`config.mk`:
```
export PLATFORM = asap7
export DESIGN_NAME = craps_game_ctrl
export DESIGN_NICKNAME = d
export VERILOG_FILES = /design/src/rtl/craps_pkg.sv /design/src/rtl/craps_game_ctrl_dice_gen.sv /design/src/rtl/craps_game_ctrl.sv
export SDC_FILE = /design/constraint.sdc
export NUM_CORES = 1
export LEC_CHECK = 0
export BUFFER_PORTS_ARGS = -buffer_cell BUFx4_ASAP7_75t_R
export CORE_MARGIN = 0.5
export CORE_UTILIZATION = 45
export CORNER = BC
export DETAILED_ROUTE_END_ITERATION = 7
export GPL_ROUTABILITY_DRIVEN = 1
export HOLD_SLACK_MARGIN = 15.0
export PLACE_DENSITY_LB_ADDON = 0.12
export SETUP_SLACK_MARGIN = 10.0
export SLEW_MARGIN = 20
export SYNTH_ARGS = -nofsm -noshare
export SYNTH_HDL_FRONTEND = slang
export SYNTH_SLANG_ARGS = --single-unit
export TNS_END_PERCENT = 30
```
`constraint.sdc`:
```
# times in ps, capacitances in fF
create_clock -name clk -period 340 [get_ports clk]
set_input_delay 17 -clock clk [delete_from_list [all_inputs] [get_ports clk]]
set_output_delay 17 -clock clk [all_outputs]
set_load 2 [all_outputs]
```
`src/rtl/craps_pkg.sv`:
```
// Shared types and constants for the craps game controller.
// CRAPS_LFSR_DICE_EN selects the LFSR dice engine in dice_gen.
package craps_pkg;

    typedef enum logic [1:0] {
        IDLE    = 2'd0,
        ROLLING = 2'd1,
        EVAL    = 2'd2,
        DONE    = 2'd3
    } state_t;

    localparam logic [3:0] DIE_MAX    = 4'd6;
    localparam logic [3:0] NAT_WIN_7  = 4'd7;
    localparam logic [3:0] NAT_WIN_11 = 4'd11;
    localparam logic [3:0] CRAPS_2    = 4'd2;
    localparam logic [3:0] CRAPS_3    = 4'd3;
    localparam logic [3:0] CRAPS_12   = 4'd12;

    // Taps 16,14,13,11 map to bits 15,13,12,10.
    localparam logic [15:0] LFSR_SEED = 16'hACE1;
    localparam logic [15:0] LFSR_TAPS = 16'hB400;

    function automatic logic [3:0] dice_sum(input logic [3:0] a, input logic [3:0] b);
        return a + b;
    endfunction

endpackage

```
`src/rtl/craps_game_ctrl_dice_gen.sv`:
```
// Dice engine: 36-step odometer by default, or LFSR sampling when
// CRAPS_LFSR_DICE_EN is defined.
module dice_gen
    import craps_pkg::*;
(
    input  logic       clk,
    input  logic       rst_n,
    input  logic       advance,
    input  logic       latch,
    output logic [3:0] dice1,
    output logic [3:0] dice2
);

`ifdef CRAPS_LFSR_DICE_EN
    logic [15:0] lfsr;
    logic [5:0]  idx;
    logic        unused_advance;

    assign unused_advance = advance;
    assign idx = 6'(lfsr % 16'd36);

    always_ff @(posedge clk or negedge rst_n) begin
        if (!rst_n) begin
            lfsr  <= LFSR_SEED;
            dice1 <= 4'd1;
            dice2 <= 4'd1;
        end else begin
            lfsr <= {lfsr[14:0], ^(lfsr & LFSR_TAPS)};
            if (latch) begin
                dice1 <= 4'(idx % 6'd6) + 4'd1;
                dice2 <= 4'(idx / 6'd6) + 4'd1;
            end
        end
    end
`else
    logic unused_latch;

    assign unused_latch = latch;

    // Dice pair is held directly as the odometer digits; 6,6 wraps to 1,1.
    always_ff @(posedge clk or negedge rst_n) begin
        if (!rst_n) begin
            dice1 <= 4'd1;
            dice2 <= 4'd1;
        end else if (advance) begin
            if (dice1 == DIE_MAX) begin
                dice1 <= 4'd1;
                dice2 <= (dice2 == DIE_MAX) ? 4'd1 : dice2 + 4'd1;
            end else begin
                dice1 <= dice1 + 4'd1;
            end
        end
    end
`endif

endmodule

```
`src/rtl/craps_game_ctrl.sv`:
```
// Craps game controller: button sync, roll FSM and come-out/point rules.
// Optional macro CRAPS_LFSR_DICE_EN switches the dice engine to an LFSR.
//
// state   | meaning
// IDLE    | waiting for a roll press (come-out or point phase)
// ROLLING | button held, dice advancing
// EVAL    | one cycle: score the dice against the rules
// DONE    | game over, win/lose held until the next press
module craps_game_ctrl
    import craps_pkg::*;
#(
    parameter int SYNC_STAGES = 2
) (
    input  logic       clk,
    input  logic       rst_n,
    input  logic       roll,
    output logic [3:0] dice1,
    output logic [3:0] dice2,
    output logic [3:0] point,
    output logic       point_active,
    output logic       win,
    output logic       lose
);

    logic [SYNC_STAGES-1:0] sync;
    logic       roll_s, roll_d, rise, fall;
    state_t     state, state_next;
    logic [3:0] point_next, sum;
    logic       point_active_next, win_next, lose_next;
    logic       advance, latch;

    always_ff @(posedge clk or negedge rst_n) begin
        if (!rst_n) begin
            sync   <= '0;
            roll_d <= 1'b0;
        end else begin
            sync   <= {sync[SYNC_STAGES-2:0], roll};
            roll_d <= roll_s;
        end
    end

    assign roll_s  = sync[SYNC_STAGES-1];
    assign rise    = roll_s & ~roll_d;
    assign fall    = ~roll_s & roll_d;
    // The falling-edge cycle does not count as a dice step.
    assign advance = (state == ROLLING) && !fall;
    assign latch   = (state == ROLLING) && fall;
    assign sum     = dice_sum(dice1, dice2);

    dice_gen u_dice_gen (
        .clk     (clk),
        .rst_n   (rst_n),
        .advance (advance),
        .latch   (latch),
        .dice1   (dice1),
        .dice2   (dice2)
    );

    always_ff @(posedge clk or negedge rst_n) begin
        if (!rst_n) begin
            state        <= IDLE;
            point        <= 4'd0;
            point_active <= 1'b0;
            win          <= 1'b0;
            lose         <= 1'b0;
        end else begin
            state        <= state_next;
            point        <= point_next;
            point_active <= point_active_next;
            win          <= win_next;
            lose         <= lose_next;
        end
    end

    always_comb begin
        state_next        = state;
        point_next        = point;
        point_active_next = point_active;
        win_next          = win;
        lose_next         = lose;
        case (state)
            IDLE: begin
                if (rise) state_next = ROLLING;
            end
            ROLLING: begin
                if (fall) state_next = EVAL;
            end
            EVAL: begin
                if (!point_active) begin
                    if (sum == NAT_WIN_7 || sum == NAT_WIN_11) begin
                        win_next   = 1'b1;
                        state_next = DONE;
                    end else if (sum == CRAPS_2 || sum == CRAPS_3 || sum == CRAPS_12) begin
                        lose_next  = 1'b1;
                        state_next = DONE;
                    end else begin
                        point_next        = sum;
                        point_active_next = 1'b1;
                        state_next        = IDLE;
                    end
                end else if (sum == point) begin
                    win_next          = 1'b1;
                    point_next        = 4'd0;
                    point_active_next = 1'b0;
                    state_next        = DONE;
                end else if (sum == NAT_WIN_7) begin
                    lose_next         = 1'b1;
                    point_next        = 4'd0;
                    point_active_next = 1'b0;
                    state_next        = DONE;
                end else begin
                    state_next = IDLE;
                end
            end
            DONE: begin
                if (rise) begin
                    state_next        = ROLLING;
                    win_next          = 1'b0;
                    lose_next         = 1'b0;
                    point_next        = 4'd0;
                    point_active_next = 1'b0;
                end
            end
            default: state_next = IDLE;
        endcase
    end

endmodule

```
==> results of run 1 <==
## critical path: cells and delay by family, from the launching register on
kind,cells,cell delay [ps]
flip-flops,1,65
AND/OR/NAND/NOR,2,40
adder cells (fa/ha/maj),1,32
XOR/XNOR,3,83
AO/OA/AOI/OAI,2,49
## registers in the layout (all words and copies together), names as in the netlist
register          cells
state                 2
u_dice_gen.dice1      4
lose                  1
roll_d                1
point_active          1
sync                  2
point                 4
u_dice_gen.dice2      4
win                   1
## cells by family (layout without fill, tap and decap cells)
logic type | count (synthesis) | in the layout | synth area share [%]
and+or+nand+nor | 45 | 45 | 22.3
buffers and inverters | 29 | 53 | 8.16
AOI/OAI and AO/OA | 27 | 27 | 15.4
DFF | 20 | 20 | 39.0
xor gates and xnor gates | 15 | 15 | 12.5
adders and majority gates | 3 | 3 | 2.40
other | 1 | 20 | 0.225
## layout by cell type, fill, tap and decap left out, types with 3 or more instances in the layout
cell type,count
OR4x1,6
TIEHIx1,20
AND2x2,8
OR3x1,11
INVx1,23
NOR2x1,3
BUFx3,3
OA21x2,12
XNOR2x2,10
AND3x1,3
NAND2x1,5
OR2x2,4
BUFx4,17
XOR2x2,3
BUFx2,9
AO21x1,6
DFFASRHQNx1,20
## routing by layer
metal	share of wire, %	vias to the layer above
M1	-	521
M2	39	716
M3	53	41
M4	5.2	13
M5	2.6	0
M6	0	0
M7	0	-
## area by class of cell
type                            instances  area (um2)  share of cell area, %
Inverter                               23        1.01                   4.20
Sequential cell                        20        7.58                   31.7
Tap cell                               48        1.40                   5.85
Tie cell                               20       0.875                   3.65
Clock buffer                            4       0.394                   1.64
Multi-Input combinational cell         90        10.2                   42.8
Timing Repair Buffer                   26        2.43                   10.2
## repair_timing
action                                  CTS  global route
hold buffers                              6             0
resized for setup                         0             0
endpoints found under the hold margin    21             0
endpoints found under the setup margin    0             0
## through the flow
step / hold slack, ps / std cells / instance area, um2 / power (mW) / setup slack, ps
after floorplan: -8.79 / 159 / 20.3 / 0.681 / 64.6
after global placement: 23.2 / 221 / 23.1 / 0.764 / 65.2
after detailed placement: 23.3 / 221 / 23.1 / 0.768 / 61.1
after CTS: 18.4 / 231 / 23.9 / 0.823 / 59.0
after global routing: 17.8 / 231 / 23.9 / 0.850 / 49.9
final: 19.1 / 231 / 23.9 / 0.818 / 59.3
## power breakdown
part	internal [mW]	switching, mW
clock network	0.0252	0.0279
logic	0.319	0.259
registers	0.136	0.0510
total	0.480	0.338
## path summary, 6_finish.rpt
check	slack (ps)	cells past startpoint	to
max	59	8	point[1]$_DFFE_PN0P_
min	19	4	sync[0]$_DFF_PN0_
max reg2reg	59	8	point[1]$_DFFE_PN0P_
min reg2reg	31	1	sync[1]$_DFF_PN0_
max in group asynchronous	278	4	u_dice_gen.dice2[0]$_DFFE_PN1P_
min in group asynchronous	26	4	win$_DFFE_PN0P_
==> flow_metrics.tcl, run 1 <==
set metrics [dict create \
    yosys.area.top_type "DFFASRHQNx1" \
    crit_top_cell "XNOR2x2" \
    final.setup.tns_ps 0 \
    ys.flop_type "DFFASRHQNx1" \
    fp-row-count 24 \
    core_area_um2 42.3 \
    clock_path_buffers 2 \
    finalMaxSlewViolations 0 \
    fp.dieW_um 7.58 \
    max_freq_mhz 3560 \
    numCtsBuffers 3 \
    io_pins 18 \
    crit_arrival_ps 305 \
    worst-path-max-fanout 7 \
    nets 188 \
    cp.required_ps 364 \
    async_flop_share_pct 100 \
    use_m4_pct 1.89 \
    status "completed" \
    synth_area_leaders "DFFASRHQNx1 (39%), XNOR2x2 (8.2%), OA21x2 (6.3%)" \
    hold_path_class "primary input to flop" \
    syn_area_um2 19.5 \
    vias_per_cell 5.59 \
    clock-sinks 20 \
    synth_top_cell_area_share_pct 39.0 \
    clock-root-buffer "BUFx2" \
    vias 1291 \
    synth.yosys.warnings 1 \
    dr_wl_m3_um 163 \
    top_usage_layer "M3" \
    final_util_pct 56.5 \
    die-area_um2 57.4 \
    power.leakage_nw 12.6 \
    grt_pass1_vias 1290 \
    maxCapViolations 0 \
    cp-startpoint "u_dice_gen.dice2[1]$_DFFE_PN0P_" \
    dr.pass1.iters 2 \
    grt_max_degree 21 \
    grt_pass1_wl_um 546 \
    r2r-start "u_dice_gen.dice2[1]$_DFFE_PN0P_" \
    m2_usage_pct 15.1 \
    totalWireLength_um 307 \
    ir_worst_vdd_uv 5650 \
    synth_cells 140 \
    die_h_um 7.58 \
    rsz0062_at_grt "false" \
    finalSetupViolations 0 \
    synth.most_common_cell "INVx1" \
    synth_area_per_cell_um2 0.139 \
    yosysSeqAreaShare_pct 39.0 \
    crit_chain "FAx1 > XNOR2x1 > XNOR2x2 > XNOR2x2 > OR3x1 > OA211x2 > NOR3x1 > OA21x2" \
    antenna_cells 0 \
    p_per_area_mw_per_mm2 34200 \
    skew_ps 3.30 \
    cts_tree "built" \
    hp-start "roll" \
    place.gp.congestion 0.491 \
    endpoint_kind "flop" \
    drt-m2-wl_um 119 \
    htreeDepth 1 \
    ant_nets 0 \
    ys_ff_latch 20 \
    portBuffers 17 \
    worstSetupPathType "flop to flop" \
    relSlewSlack_pct 79.3 \
    dp_hpwl_um 241 \
    min_period_ps 281 \
    postCtsSetupBuffers 0 \
    synth.distinct_cells 31 \
    finalCritPeriodShare_pct 82.6 \
    area_growth_syn_to_layout_pct 23.0 \
    cp-start-kind "flop" \
    ys_top_cells_by_count "INVx1 (23), DFFASRHQNx1 (20), OA21x2 (12)" \
    clk_pin_slew_ps 26 \
    route.detailed.drc 0 \
    slowest_delay_ps 65 \
    grt_usage_pct 7.40 \
    wl_m4_um 16 \
    nFillCells 226 \
    overflow 0 \
    crit_slowest_cell "DFFASRHQNx1" \
    hold_viol_final 0 \
    drive_above_1_share_pct 39.3 \
    gr-usage-m3_pct 16.2 \
    drt_iter0_markers 13 \
    worst_pin_slew_ps 66.3 \
    wl_per_cell_um 1.33 \
    clock_latency_ps 35 \
    initial_core_util_pct 46.0 \
]
(Power assumes the default switching activity.)
==> inputs of run 2 (changes only) <==
- ABC_AREA: default -> 1
- clock period: 340 -> 230 ps (I/O delays scaled with it)
==> flow_metrics.tcl, run 2 <==
set metrics [dict create \
    status "finished with violations" \
    violations "setup timing" \
    clock_latency_ps 35 \
    final_common_cell "INVx1" \
    worstSetupPathType "flop to flop" \
    slowest_delay_ps 53 \
    fp-row-count 26 \
    drive_above_1_share_pct 35.4 \
    wl_per_cell_um 1.35 \
    final_cell_mix "INVx1 (34), BUFx3 (28), NAND2x1 (23)" \
    crit_top_cell "AOI21x1" \
    ys_top_cells_by_count "INVx1 (35), NAND2x1 (23), DFFASRHQNx1 (20)" \
    endpoint_kind "flop" \
    register_area_um2 7.58 \
    grt_max_degree 21 \
    synth.distinct_cells 28 \
    vias_per_cell 5.52 \
    crit_arrival_ps 282 \
    portBuffers 17 \
    ys.flop_type "DFFASRHQNx1" \
    synth_area_leaders "DFFASRHQNx1 (32%), OAI21x1 (9.2%), NAND2x1 (8.4%)" \
    grt_pass1_wl_um 718 \
    post-route-cell-area_um2 30.9 \
    synth_top_cell_area_share_pct 31.6 \
    grt_usage_pct 8.33 \
    fp.dieW_um 8.31 \
    route.detailed.drc 0 \
    finalCritPeriodShare_pct 113 \
    vias 1723 \
    hold_path_class "primary input to async pin" \
    drt_iter0_markers 3 \
    synth_area_per_cell_um2 0.126 \
    die_h_um 8.31 \
    reg_top3 "point (4), u_dice_gen.dice1 (4), u_dice_gen.dice2 (4)" \
    totalWireLength_um 422 \
    dp_hpwl_um 351 \
    hold_viol_final 0 \
    clock_path_buffers 2 \
    initial_core_util_pct 47.3 \
    synth_cells 190 \
    ant_nets 0 \
    area_growth_syn_to_layout_pct 28.6 \
    max_freq_mhz 3860 \
    clock-sinks 20 \
    finalSetupViolations 9 \
    crit_chain "NOR2x2 > INVx2 > FAx1 > BUFx3 > XOR2x2 > OA21x2 > OAI21x1 > AOI21x1 > NOR2x1 > AOI21x1 > NAND3x1 > NAND2x1" \
    relSlewSlack_pct 77.9 \
    cp_top_family "compound AO/OA/AOI/OAI gates" \
    cp_num_buf_inv 2 \
    crit_slowest_cell "DFFASRHQNx1" \
    ys_ff_latch 20 \
    async_flop_share_pct 100 \
    synth.most_common_cell "INVx1" \
    cp-start-kind "flop" \
    finalMaxSlewViolations 0 \
    clock-root-buffer "BUFx2" \
    dpl_worst_slack_ps -33.2 \
    synth.yosys.warnings 1 \
    yosysSeqAreaShare_pct 31.6 \
    r2r_setup_slack_ps -29 \
    fin_ws_ps -29.2 \
    min_period_ps 259 \
    multiInputGateArea_um2 13.9 \
    overflow 0 \
    core_area_um2 50.8 \
    worst_pin_slew_ps 70.7 \
    io_pins 18 \
    place.gp.congestion 0.548 \
    skew_ps 2.80 \
    clk_pin_slew_ps 27 \
    numCtsBuffers 3 \
    dr.pass1.iters 2 \
    syn_area_um2 24.0 \
    worst-path-max-fanout 4 \
    antenna_cells 0 \
    rsz0062_at_grt "true" \
    place_area_um2 29.6 \
    yosys.area.top_type "DFFASRHQNx1" \
    grt_pass1_vias 1682 \
    die-area_um2 69.0 \
    maxCapViolations 0 \
    nFillCells 277 \
    nets 265 \
    cts_tree "built" \
    htreeDepth 1 \
    cp.required_ps 253 \
]
## run 2: cell count changes in the layout (fill, tap and decap cells not counted), moves of 6 or more
cell,change
XNOR2x2,-8
XOR2x2,+6
INVx1,+11
BUFx3,+25
OAI21x1,+18
NAND2x1,+18
OA21x2,-6
OR3x1,-11
NOR2x1,+14
OR4x1,-6
AND3x1,+7
AOI21x1,+10
## run 2: path summary, 6_finish.rpt
check                                                  endpoint  cells after the start                             from
worst min register to register                sync[1]$_DFF_PN0_                      1                sync[0]$_DFF_PN0_
max in group asynchronous       u_dice_gen.dice2[0]$_DFFE_PN1P_                      4                            rst_n
worst max-delay path                       point[3]$_DFFE_PN0P_                     12  u_dice_gen.dice1[0]$_DFFE_PN1P_
worst min-delay path                       point[1]$_DFFE_PN0P_                      4                            rst_n
min in group clk                              sync[0]$_DFF_PN0_                      5                             roll
worst max register to register             point[3]$_DFFE_PN0P_                     12  u_dice_gen.dice1[0]$_DFFE_PN1P_
## run 2: layer usage
layer | wire length [um] | part of all wire, % | GRT usage, %
M2 | 158 | 37 | 16.9
M3 | 239 | 57 | 19.5
M4 | 18 | 4.3 | 1.83
M5 | 6 | 1.4 | 1.54
M6 | 0 | 0 | 0
M7 | 0 | 0 | 0
## run 2: worst min-delay path: cells and delay by family
kind     cells  cell delay (ps)
buf+inv      4               70
## run 2: logic make-up after synthesis
family	after synthesis	synth area share, %
AOI/OAI and AO/OA	43	21.0
xor gates and xnor gates	13	8.80
adders and majority gates	1	0.850
buffers and inverters	46	11.0
DFF	20	31.6
other	1	0.182
and+or+nand+nor	66	26.6
## run 2: cell type report
class	count	share of cell area, %
clock inverter	1	0.236
multi-input combinational	123	44.9
timing repair buffer	54	16.1
tap	52	4.91
tie	20	2.83
inverter	39	5.75
clock buffer	3	0.708
sequential	20	24.5
## run 2: per-stage QoR
step / TNS, ps / utilization [%] / cells / hold WS, ps
final: -206 / 60.8 / 312 / 18.1
after floorplan: -183 / - / 209 / -14.3
after CTS: -198 / 60.4 / 311 / 19.0
after global routing: -286 / 60.8 / 312 / 18.9
after global placement: -189 / 58.3 / 297 / 17.8
after detailed placement: -249 / 58.3 / 297 / 17.8
## run 2: repair_timing
item | in CTS | in global routing
setup buffers | 3 | 1
cloned | 0 | 0
gates resized for setup | 0 | 2
hold endpoints to repair | 21 | 0
setup endpoints to repair | 9 | 10
pin swaps | 3 | 5
hold buffers | 7 | 0
Power of run 2 is not shown: default switching activity piles up to over one toggle a cycle in this logic, so the estimate is an artifact.
==> inputs of run 3 (changes only) <==
- CAP_MARGIN: default -> 20
- CORE_ASPECT_RATIO: default -> 1.1
==> flow_metrics.tcl, run 3 (synthesized netlist as in run 2, its figures left out) <==
set metrics [dict create \
    place_area_um2 29.9 \
    reg_top3 "point (4), u_dice_gen.dice1 (4), u_dice_gen.dice2 (4)" \
    clock_path_buffers 2 \
    place.gp.congestion 0.541 \
    maxCapViolations 0 \
    overflow 0 \
    hold_viol_final 0 \
    worstSetupPathType "flop to flop" \
    cts_tree "built" \
    vias_per_cell 5.57 \
    clk_pin_slew_ps 27 \
    hold_path_class "primary input to async pin" \
    cp.required_ps 252 \
    fp-row-count 28 \
    reg2regPathDepth 12 \
    violations "setup timing" \
    route.detailed.drc 0 \
    clock-sinks 20 \
    relSlewSlack_pct 78.0 \
    finalSetupViolations 9 \
    grt_pass1_vias 1665 \
    final_common_cell "INVx1" \
    finalCritPeriodShare_pct 112 \
    initial_core_util_pct 46.0 \
    grt_pass1_wl_um 710 \
    skew_ps 2.77 \
    totalWireLength_um 419 \
    nets 265 \
    clock-root-buffer "BUFx2" \
    whs_ps 20.2 \
    grt_max_degree 21 \
    worst-path-max-fanout 4 \
    rsz0062_at_grt "true" \
    vias 1759 \
    wl_per_cell_um 1.33 \
    dp_hpwl_um 350 \
    final.setup.tns_ps -190 \
    io_pins 18 \
    final_cell_mix "INVx1 (33), BUFx3 (25), NAND2x1 (23)" \
    min_period_ps 257 \
    r2r-end "point[0]$_DFFE_PN0P_" \
    numCtsBuffers 3 \
    clock_latency_ps 35 \
    status "finished with violations" \
    antenna_cells 0 \
    htreeDepth 1 \
    fp.dieW_um 7.97 \
    core_area_um2 52.3 \
    ant_nets 0 \
    cp-start-kind "flop" \
    drt_iter0_markers 43 \
    drive_above_1_share_pct 36.2 \
    fin_ws_ps -26.8 \
    die-area_um2 69.0 \
    worst_pin_slew_ps 70.5 \
    post-route-cell-area_um2 31.3 \
    max_freq_mhz 3890 \
    endpoint_kind "flop" \
    area_growth_syn_to_layout_pct 30.4 \
    grt_usage_pct 8.23 \
    finalMaxSlewViolations 0 \
    r2r_setup_slack_ps -27 \
    dr.pass1.iters 2 \
    die_h_um 8.66 \
    crit_arrival_ps 279 \
    portBuffers 17 \
    r2r-start "u_dice_gen.dice1[0]$_DFFE_PN1P_" \
]
[run 3: final cells by class]
class | instances | area (um2)
flip-flops and latches | 20 | 7.58
clock inverters | 1 | 0.0729
repair buffers | 54 | 5.16
clock buffers | 3 | 0.219
tie cells | 20 | 0.875
inverters | 39 | 1.79
well taps | 56 | 1.63
multi-input cells | 123 | 14.0
fillers | 299 | 20.9
[run 3: timing repair]
action,in CTS,in global routing
setup buffers,3,0
hold endpoints to repair,21,0
resized for setup,1,4
pin swaps,2,4
hold buffers,7,0
setup endpoints to repair,10,10
[run 3: worst max-delay path: stages (launching register included)]
cell and delay [ps]:
DFFASRHQNx1 53, NOR2x2 12, INVx2 7, FAx1 35
BUFx3 19, XOR2x2 23, OA21x2 17, OAI21x1 10
AOI21x1 15, NOR2x1 11, AOI21x1 21, NAND3x1 11
NAND2x1 9
[run 3: metrics by stage]
stage	cells	util [%]	setup slack, ps
2_1_floorplan	209	-	-26.0
3_3_place_gp	302	57.3	-27.5
3_5_place_dp	302	57.3	-33.4
4_1_cts	316	59.5	-27.4
5_1_grt	316	60.0	-36.8
6_report	316	60.0	-26.8
[run 3: how the worst max path moves through the flow]
stage                                               start              endpoint  slack (ps)  cells past startpoint
after floorplan           u_dice_gen.dice1[0]$_DFFE_PN1P_  point[0]$_DFFE_PN0P_         -26                     12
after global placement    u_dice_gen.dice1[0]$_DFFE_PN1P_  point[3]$_DFFE_PN0P_         -27                     11
after detailed placement  u_dice_gen.dice1[0]$_DFFE_PN1P_  point[1]$_DFFE_PN0P_         -33                     11
after CTS                 u_dice_gen.dice2[0]$_DFFE_PN1P_  point[0]$_DFFE_PN0P_         -27                     12
after global routing      u_dice_gen.dice1[0]$_DFFE_PN1P_  point[2]$_DFFE_PN0P_         -37                     12
final                     u_dice_gen.dice1[0]$_DFFE_PN1P_  point[0]$_DFFE_PN0P_         -27                     12
[run 3: routing by layer]
layer	global-route usage, %	vias to the layer above	wire length (um)
M7	0	-	0
M4	1.71	19	25
M6	0	0	0
M2	19.1	962	162
M1	-	703	-
M5	2.11	0	11
M3	17.0	75	220
Power of run 3 is left out for the same reason.
